### config.mk
export PLATFORM = ihp-sg13g2
export DESIGN_NAME = mmio_port_unit
export DESIGN_NICKNAME = d
export VERILOG_FILES = /design/src/rtl/mmio_port_unit.sv
export SDC_FILE = /design/constraint.sdc
export NUM_CORES = 1
export LEC_CHECK = 0
export BUFFER_PORTS_ARGS = -buffer_cell sg13g2_buf_4
export CAP_MARGIN = 30
export CORE_MARGIN = 20
export CORE_UTILIZATION = 48
export CTS_BUF_LIST = sg13g2_buf_16
export CTS_CLUSTER_DIAMETER = 80
export DETAILED_ROUTE_END_ITERATION = 10
export GPL_ROUTABILITY_DRIVEN = 0
export PLACE_DENSITY_LB_ADDON = 0.25
export RECOVER_POWER = 100
export SYNTH_ARGS = -nofsm -noshare
export SYNTH_HDL_FRONTEND = slang
export SYNTH_SLANG_ARGS = --single-unit
### constraint.sdc
create_clock -name clk -period 2.1 [get_ports clk]
set_input_delay 0.42 -clock clk [delete_from_list [all_inputs] [get_ports clk]]
set_output_delay 0.42 -clock clk [all_outputs]
set_load 0.005 [all_outputs]
### src/rtl/mmio_port_unit.sv
// Memory-mapped I/O port unit for the MEM stage: PortOut register, debounced
// PortIn register and a sticky change flag that is cleared by reading STATUS.
module mmio_port_unit #(
    parameter int               NBits           = 32,
    parameter int               IN_WIDTH        = 8,
    parameter int               DEBOUNCE_CYCLES = 4,
    parameter logic [NBits-1:0] PORT_OUT_ADDR   = 32'h1001_0024,
    parameter logic [NBits-1:0] PORT_IN_ADDR    = 32'h1001_0028,
    parameter logic [NBits-1:0] STATUS_ADDR     = 32'h1001_002C
) (
    input  logic                clk,
    input  logic                reset,
    input  logic                MemWrite,
    input  logic                MemRead,
    input  logic [NBits-1:0]    Address,
    input  logic [NBits-1:0]    WriteData,
    input  logic [IN_WIDTH-1:0] PortIn,
    output logic [NBits-1:0]    ReadData,
    output logic                IOSelect,
    output logic [NBits-1:0]    PortOut,
    output logic                InChanged
);

    localparam int CountWidth = $clog2(DEBOUNCE_CYCLES) + 1;
    localparam logic [CountWidth-1:0] CountLast = CountWidth'(DEBOUNCE_CYCLES - 1);

    logic                  selOut;
    logic                  selIn;
    logic                  selStatus;
    logic                  statusRead;

    logic [IN_WIDTH-1:0]   sync1;
    logic [IN_WIDTH-1:0]   sync2;
    logic [IN_WIDTH-1:0]   last;
    logic [IN_WIDTH-1:0]   stable;
    logic [IN_WIDTH-1:0]   stableNext;
    logic [CountWidth-1:0] count;
    logic [CountWidth-1:0] countNext;
    logic                  accept;
    logic                  changeFlag;
    logic                  changeFlagNext;

    // Full-width compare, so unaligned or aliased addresses never select the unit.
    assign selOut     = (Address == PORT_OUT_ADDR);
    assign selIn      = (Address == PORT_IN_ADDR);
    assign selStatus  = (Address == STATUS_ADDR);
    assign IOSelect   = selOut | selIn | selStatus;
    assign statusRead = MemRead & selStatus;
    assign InChanged  = changeFlag;

    always_comb begin
        ReadData = '0;
        if (MemRead) begin
            if (selOut) begin
                ReadData = PortOut;
            end else if (selIn) begin
                ReadData = NBits'(stable);
            end else if (selStatus) begin
                ReadData = NBits'(changeFlag);
            end
        end
    end

    always_ff @(posedge clk or posedge reset) begin
        if (reset) begin
            PortOut <= '0;
        end else if (MemWrite && selOut) begin
            PortOut <= WriteData;
        end
    end

    always_ff @(posedge clk or posedge reset) begin
        if (reset) begin
            sync1 <= '0;
            sync2 <= '0;
            last  <= '0;
        end else begin
            sync1 <= PortIn;
            sync2 <= sync1;
            last  <= sync2;
        end
    end

    // A sample that moved, or that matches what is already accepted, restarts the count.
    always_comb begin
        stableNext = stable;
        countNext  = count;
        accept     = 1'b0;
        if ((sync2 != last) || (sync2 == stable)) begin
            countNext = '0;
        end else if (count == CountLast) begin
            stableNext = sync2;
            countNext  = '0;
            accept     = 1'b1;
        end else begin
            countNext = count + CountWidth'(1);
        end
    end

    // Setting beats clearing so an acceptance coinciding with a STATUS read is not lost.
    always_comb begin
        changeFlagNext = changeFlag;
        if (accept) begin
            changeFlagNext = 1'b1;
        end else if (statusRead) begin
            changeFlagNext = 1'b0;
        end
    end

    always_ff @(posedge clk or posedge reset) begin
        if (reset) begin
            stable     <= '0;
            count      <= '0;
            changeFlag <= 1'b0;
        end else begin
            stable     <= stableNext;
            count      <= countNext;
            changeFlag <= changeFlagNext;
        end
    end

endmodule

==> reports/results.tsv, run 1 <==
stage	metric	value	unit
status	status	complete, but fails checks	
status	violations	max-fanout violations	
timing	hold_viol	0	
detailed_routing	dr.pass1.iters	4	
detailed_routing	viasPerCell	5.52	
global_routing	grt_pass1_wl	18.2	mm
cells_and_area	fillers	357	
detailed_routing	wl_per_cell	31.2	um
floorplanning	die_h	144	um
floorplanning	dieArea	0.0208	mm2
cells_and_area	finalCoreUtilization	80.4	%
synth	synth.top_cell.area_share	63.9	%
synth	synth_compound_area_share	2.01	%
timing	grt_setup_unrepaired	no	
synth	yosys_warnings	1	
worst_setup_path	crit_fanout	6	
synth	synth_nets	289	
worst_setup_path	crit_top_cell	buf_4	
timing	skew	0.00706	ns
detailed_routing	via_count	2213	
clock_tree	cts_tree	done	
detailed_routing	wl_metal2	6.85	mm
floorplanning	core_area	0.0102	mm2
worst_setup_path	cpPeakStageDelay	0.22	ns
global_routing	grt_pass1_vias	2323	
synth	yosys-top-cells-area	dfrbpq_1, mux2_1, and2_1, xnor2_1, xor2_1	
global_routing	grt_max_degree	17	
global_routing	antenna_found_initial	0	
timing	setup_viol	0	
floorplanning	rows	26	
cells_and_area	drive_gt1_share	28.2	%
timing	fin_ws	0.0995	ns
pwr	p_per_area	430	mW/mm2
clock_tree	hold_buffers	0	
worst_setup_path	slowest_stage	and3_2	
synth	synth_comb_area_leader	multiplexers	
place	placed_area	0.00734	mm2
clock_tree	clockRootBuffer	buf_16	
detailed_routing	ant_nets	0	
cells_and_area	num_antenna_cells	0	
pwr	vdd_ir_drop_max	14.3	mV
job	drv_cap	0	
synth	synth.ff_latch_count	68	
place	post-place-ws	-0.0129	ns
floorplanning	start_util	51.2	%
place	detailed_place_hpwl	10.1	mm
floorplanning	die_w	144	um
floorplanning	ios	142	
clock_tree	cts_max_level	4	
worst_setup_path	end_kind	output port	
hold_path	holdCritPathClass	reg2reg	
synth	ys_seq_area_share	63.9	%
synth	yosys.area.top_type	dfrbpq_1	
detailed_routing	wl_metal3	5.62	mm
worst_setup_path	crit_chain	buf_4, or4_1, nor4_2, and4_1, and3_2, buf_1, and2_1, buf_4	
timing	final_max_slew_viol_count	0	
worst_setup_path	required	1.68	ns
detailed_routing	routed_wl	12.5	mm
place	port_buffers	141	
timing	final.period_utilization	95.3	%
synth	synth_xor_area_share	4.73	%
worst_setup_path	start_kind	input pin	
detailed_routing	metal4_length	56	um
clock_tree	clockBufferDepth	2	
worst_setup_path	worstSetupPathType	in2out	
clock_tree	clk_latency	0.21	ns
clock_tree	cts.sinks	68	
floorplanning	taps	0	
detailed_routing	drc_errors	0	
hold_path	holdCritStartpoint	sync1[2]	
timing	relSlewSlack	85.3	%
cells_and_area	nets	467	
pwr	p_leak	208	nW
worst_setup_path	worstPathArrival	1.58	ns
global_routing	grt_overflow_total	0	
clock_tree	numCtsBuffers	17	
cells_and_area	syn2layout_area_growth	57.1	%
worst_setup_path	rr_startpoint	sync2[5]	
detailed_routing	drt_iter0_drc	94	
synth	ys_types	24	
synth	synthMuxAreaShare	14.3	%
timing	period_needed	2.00	ns
synth	syn_area	0.00521	mm2
timing	fanout_violations	1	
global_routing	grt_usage	8.15	%
synth	synthSimpleGateAreaFrac	12.4	%
cells_and_area	mostFrequentLayoutCell	buf_4	
timing	worst_slew_pin_slew	0.369	ns
synth	synthCells	213	
worst_setup_path	cp-startpoint	Address[4]	
cells_and_area	stdcell_area	0.00819	mm2
worst_setup_path	ff2ff_setup_slack	0.74	ns
cells_and_area	final_cell_mix	buf_4, dfrbpq_1, dlygate4sd2_1	
synth	avgSynthCellArea	24.5	um2
timing	fmax	500	MHz
clock_tree	clkTransAtPathRegs	0.02	ns
-- repair_timing --
action	4_1_cts	5_1_grt
endpoints found under the hold margin	0	0
resized for setup	1	0
endpoints found under the setup margin	16	6
setup buffers	0	4
pin swaps	0	1
-- per-layer routing --
metal	share of wire (%)	GRT usage, %
Metal2	55	20.8
Metal3	45	12.8
Metal4	0.45	0
Metal5	0	0
-- worst max-delay path, delay by kind of cell --
family	cells	cell delay [ns]
buffers and inverters	3	0.27
and+or+nand+nor	5	0.89
-- layout make-up --
cell class              count  area (um2)  area share [%]
multi-input cells         133        1740            21.2
inverters                   3        16.3           0.199
clock inverters            12        65.3           0.797
flip-flops and latches     68        3330            40.7
repair buffers            168        2270            27.7
clock buffers              17         771            9.41
-- final timing paths --
kind	depth (start not counted)	to
setup / recovery	8	ReadData[15]
hold / removal	0	sync2[2]
setup reg to reg	6	stable[6]
hold reg to reg	0	sync2[2]
max in group asynchronous	4	PortOut[27]
min in group asynchronous	2	PortOut[5]
-- logic make-up after synthesis --
| logic type | Yosys count |
|---|---|
| flops | 68 |
| compound gates | 10 |
| simple gates | 65 |
| mux | 41 |
| buf+inv | 12 |
| xor+xnor | 17 |
-- where the power goes --
group          internal [mW]  switching (mW)  total [mW]
logic                 0.0780          0.0405       0.119
clock network           1.18           0.452        1.63
registers               1.76         0.00948        1.77
-- state kept, by name (all words and copies together), names as in the netlist --
| signal | flops |
|---|---|
| sync1 | 8 |
| last | 8 |
| sync2 | 8 |
| InChanged | 1 |
| PortOut | 32 |
| count | 3 |
| stable | 8 |
-- synth_stat cells --
library cell,number
mux2_1,41
dfrbpq_1,68
and2_1,24
nor2_1,12
buf_2,3
o21ai_1,2
nand3_1,2
nand4_1,3
or4_1,4
xnor2_1,9
nor4_2,3
buf_4,1
inv_1,3
xor2_1,8
a22oi_1,8
nand2_1,5
nor3_1,1
buf_8,3
buf_1,2
nor4_1,3
and3_1,1
nor2b_1,2
nand2b_1,3
and4_1,2
-- through the flow --
step	hold WS [ns]	total power [mW]	setup TNS, ns	instances
after global routing	0.191	3.59	0	401
after detailed placement	0.184	1.90	-0.0578	368
after floorplan	0.184	1.81	0	213
after global placement	0.184	1.89	0	368
final	0.190	3.52	0	401
after CTS	0.191	3.53	0	397
(Power assumes the default switching activity.)
==> run 2: changes to the inputs <==
--- a/config.mk
+++ b/config.mk
@@ -5,7 +5,7 @@
 export SDC_FILE = /design/constraint.sdc
 export NUM_CORES = 1
 export LEC_CHECK = 0
-export BUFFER_PORTS_ARGS = -buffer_cell sg13g2_buf_4
+export BUFFER_PORTS_ARGS = -buffer_cell sg13g2_buf_2
 export CAP_MARGIN = 30
 export CORE_MARGIN = 20
 export CORE_UTILIZATION = 48
==> run 2 against run 1 <==
Non-clock buffer count decreased by 1. Largest power group unchanged. Sequential share of layout area increased by 5.0 points. The flow still finishes with violations (max-fanout violations). Sequential cell count unchanged. Via count decreased by 5.1%. Power decreased by 1.0%. Design area decreased by 11%. Clock-buffer cell count unchanged. Clock power about the same. First-iteration DRC count decreased by 31%.
==> reports/results.tsv, run 2 (synthesis results as in run 1) <==
stage	metric	value	unit	change
status	status	complete, but fails checks		
status	violations	max-fanout violations		
cells_and_area	syn2layout_area_growth	39.8	%	
place	placed_area	0.00656	mm2	-11%
timing	setup_viol	0		unchanged
clock_tree	clockRootBuffer	buf_16		
job	drv_cap	0		unchanged
hold_path	holdCritPathClass	reg2reg		
floorplanning	core_area	0.0102	mm2	unchanged
pwr	p_switching	0.493	mW	-1.8%
worst_setup_path	start_kind	input pin		
pwr	p_int	2.99	mW	-0.91%
floorplanning	start_util	51.2	%	unchanged
detailed_routing	dr.pass1.iters	4		unchanged
worst_setup_path	rr_startpoint	sync2[5]		
clock_tree	clkTransAtPathRegs	0.02	ns	about the same
detailed_routing	routed_wl	11.6	mm	-7.7%
worst_setup_path	ff2ff_path_depth	6		unchanged
timing	grt_setup_unrepaired	no		
timing	worst_slew_pin_slew	0.346	ns	-0.0231 ns
cells_and_area	largest_reg_flops	32		unchanged
global_routing	grt_usage	7.66	%	-0.50 points
timing	period_needed	2.01	ns	+0.00952 ns
pwr	pwr-share-comb	2.6	%	-0.8 points
pwr	p_per_area	478	mW/mm2	+11%
detailed_routing	viasPerCell	5.25		-4.9%
clock_tree	clockBufferDepth	2		unchanged
timing	hold_viol	0		unchanged
worst_setup_path	required	1.68	ns	about the same
cells_and_area	nets	466		-0.21%
pwr	p_clk_share	46.7	%	+0.3 points
clock_tree	cts_tree	done		
pwr	swShare	14.2	%	-0.11 points
cells_and_area	finalNonFillerCells	400		-0.25%
worst_setup_path	worstSetupPathType	in2out		
clock_tree	cts.sinks	68		unchanged
cells_and_area	drive_gt1_share	26.0	%	-2.2 points
timing	skew	0.00294	ns	-0.00411 ns
clock_tree	clk_latency	0.21	ns	about the same
place	dp.cells	371		+0.82%
timing	final.period_utilization	95.7	%	+0.45 points
worst_setup_path	ff2ff_setup_slack	0.70	ns	-0.04 ns
detailed_routing	drc_errors	0		unchanged
cells_and_area	top_register	PortOut		
clock_tree	numCtsBuffers	17		unchanged
floorplanning	dieArea	0.0208	mm2	unchanged
global_routing	grt_pass1_wl	17.1	mm	-6.3%
pwr	finalPower	3.49	mW	-1.0%
detailed_routing	drt_iter0_drc	65		-31%
floorplanning	die_w	144	um	unchanged
pwr	p_leak	233	nW	+12%
hold_path	holdPathStages	0		unchanged
floorplanning	die_h	144	um	unchanged
global_routing	antenna_found_initial	0		unchanged
cells_and_area	stdcell_area	0.00729	mm2	-11%
clock_tree	cts_max_level	4		unchanged
detailed_routing	wl_per_cell	28.9	um	-7.5%
cells_and_area	final_cell_mix	buf_1, buf_2, dfrbpq_1		
detailed_routing	ant_nets	0		unchanged
timing	final_max_slew_viol_count	0		unchanged
worst_setup_path	worstReg2RegEnd	stable[7]		
clock_tree	hold_buffers	0		unchanged
floorplanning	rows	26		unchanged
worst_setup_path	crit_fanout	8		+2
global_routing	grt_max_degree	17		unchanged
detailed_routing	via_count	2100		-5.1%
global_routing	grt_pass1_vias	2253		-3.0%
floorplanning	ios	142		unchanged
hold_path	holdCritStartpoint	sync1[7]		
pwr	seqPwrFrac	50.7	%	+0.5 points
timing	fanout_violations	1		unchanged
hold_path	min_to	sync2[7]		
place	detailed_place_hpwl	9.63	mm	-4.2%
pwr	vdd_ir_drop_max	3.33	mV	-77%
place	port_buffers	141		unchanged
worst_setup_path	end_kind	output port		
global_routing	grt_overflow_total	0		unchanged
cells_and_area	mostFrequentLayoutCell	buf_1		
cells_and_area	num_antenna_cells	0		unchanged
worst_setup_path	worstPathArrival	1.59	ns	about the same
timing	relSlewSlack	86.2	%	+0.92 points
floorplanning	taps	0		unchanged
timing	fmax	498	MHz	-0.47%
## run 2: cell count changes in the layout (fill, tap and decap cells not counted), sizes merged
cell         delta
buf            +49
dlygate4sd1     -4
dlygate4sd2    -46
## run 2: layout make-up
class	instances	area [um2]
clock inverter	12	65.3
fill	487	2900
sequential	68	3330
multi-input combinational	133	1740
timing repair buffer	167	1370
clock buffer	17	771
inverter	3	16.3
## run 2: stage by stage
stage               worst slack [ns]   TNS, ns  hold WS, ns  utilization (%)
finish                        0.0900         0        0.190             71.6
global route                  0.0129         0        0.192             71.6
CTS                           0.0322         0        0.190             72.6
detailed placement          -0.00420  -0.00420        0.184             64.4
global placement              0.0374         0        0.184             64.4
floorplan                      0.284         0        0.184                -
## run 2: critical path: stages
cell    delay, ns
buf_2        0.06
or4_1        0.22
nor4_2       0.16
and4_1       0.20
and3_2       0.21
buf_4        0.14
and2_1       0.10
buf_1        0.08
## run 2: how the worst max path moves through the flow
stage | startpoint | to | slack [ns] | cells after the start
3_3_place_gp | Address[4] | ReadData[13] | 0.04 | 8
2_1_floorplan | reset | InChanged | 0.28 | 1
6_report | Address[4] | ReadData[20] | 0.09 | 8
4_1_cts | Address[26] | ReadData[24] | 0.03 | 8
3_5_place_dp | Address[26] | ReadData[20] | -0.004 | 8
5_1_grt | Address[4] | ReadData[19] | 0.01 | 8
## run 2: what timing repair did
item                       in CTS  in global routing
setup buffers                   0                  0
setup endpoints to repair       5                 20
resized for setup               1                  4
## run 2: power groups by stage
stage / Clock (mW) / Sequential (mW) / Combinational [mW]
4_1_cts: 1.65 / 1.77 / 0.0907
6_report: 1.63 / 1.77 / 0.0901
5_1_grt: 1.69 / 1.77 / 0.0978
3_5_place_dp: 0 / 1.78 / 0.0903
3_3_place_gp: 0 / 1.78 / 0.0867
2_1_floorplan: 0 / 1.78 / 0.0301
## run 2: per-layer routing
metal / GRT usage [%] / up-vias / routed length [um] / share of wire (%)
Metal2: 19.2 / 928 / 6340 / 55
Metal3: 12.3 / 6 / 5200 / 45
Metal1: - / 1166 / - / -
Metal5: 0 / - / 0 / 0
Metal4: 0 / 0 / 21 / 0.18
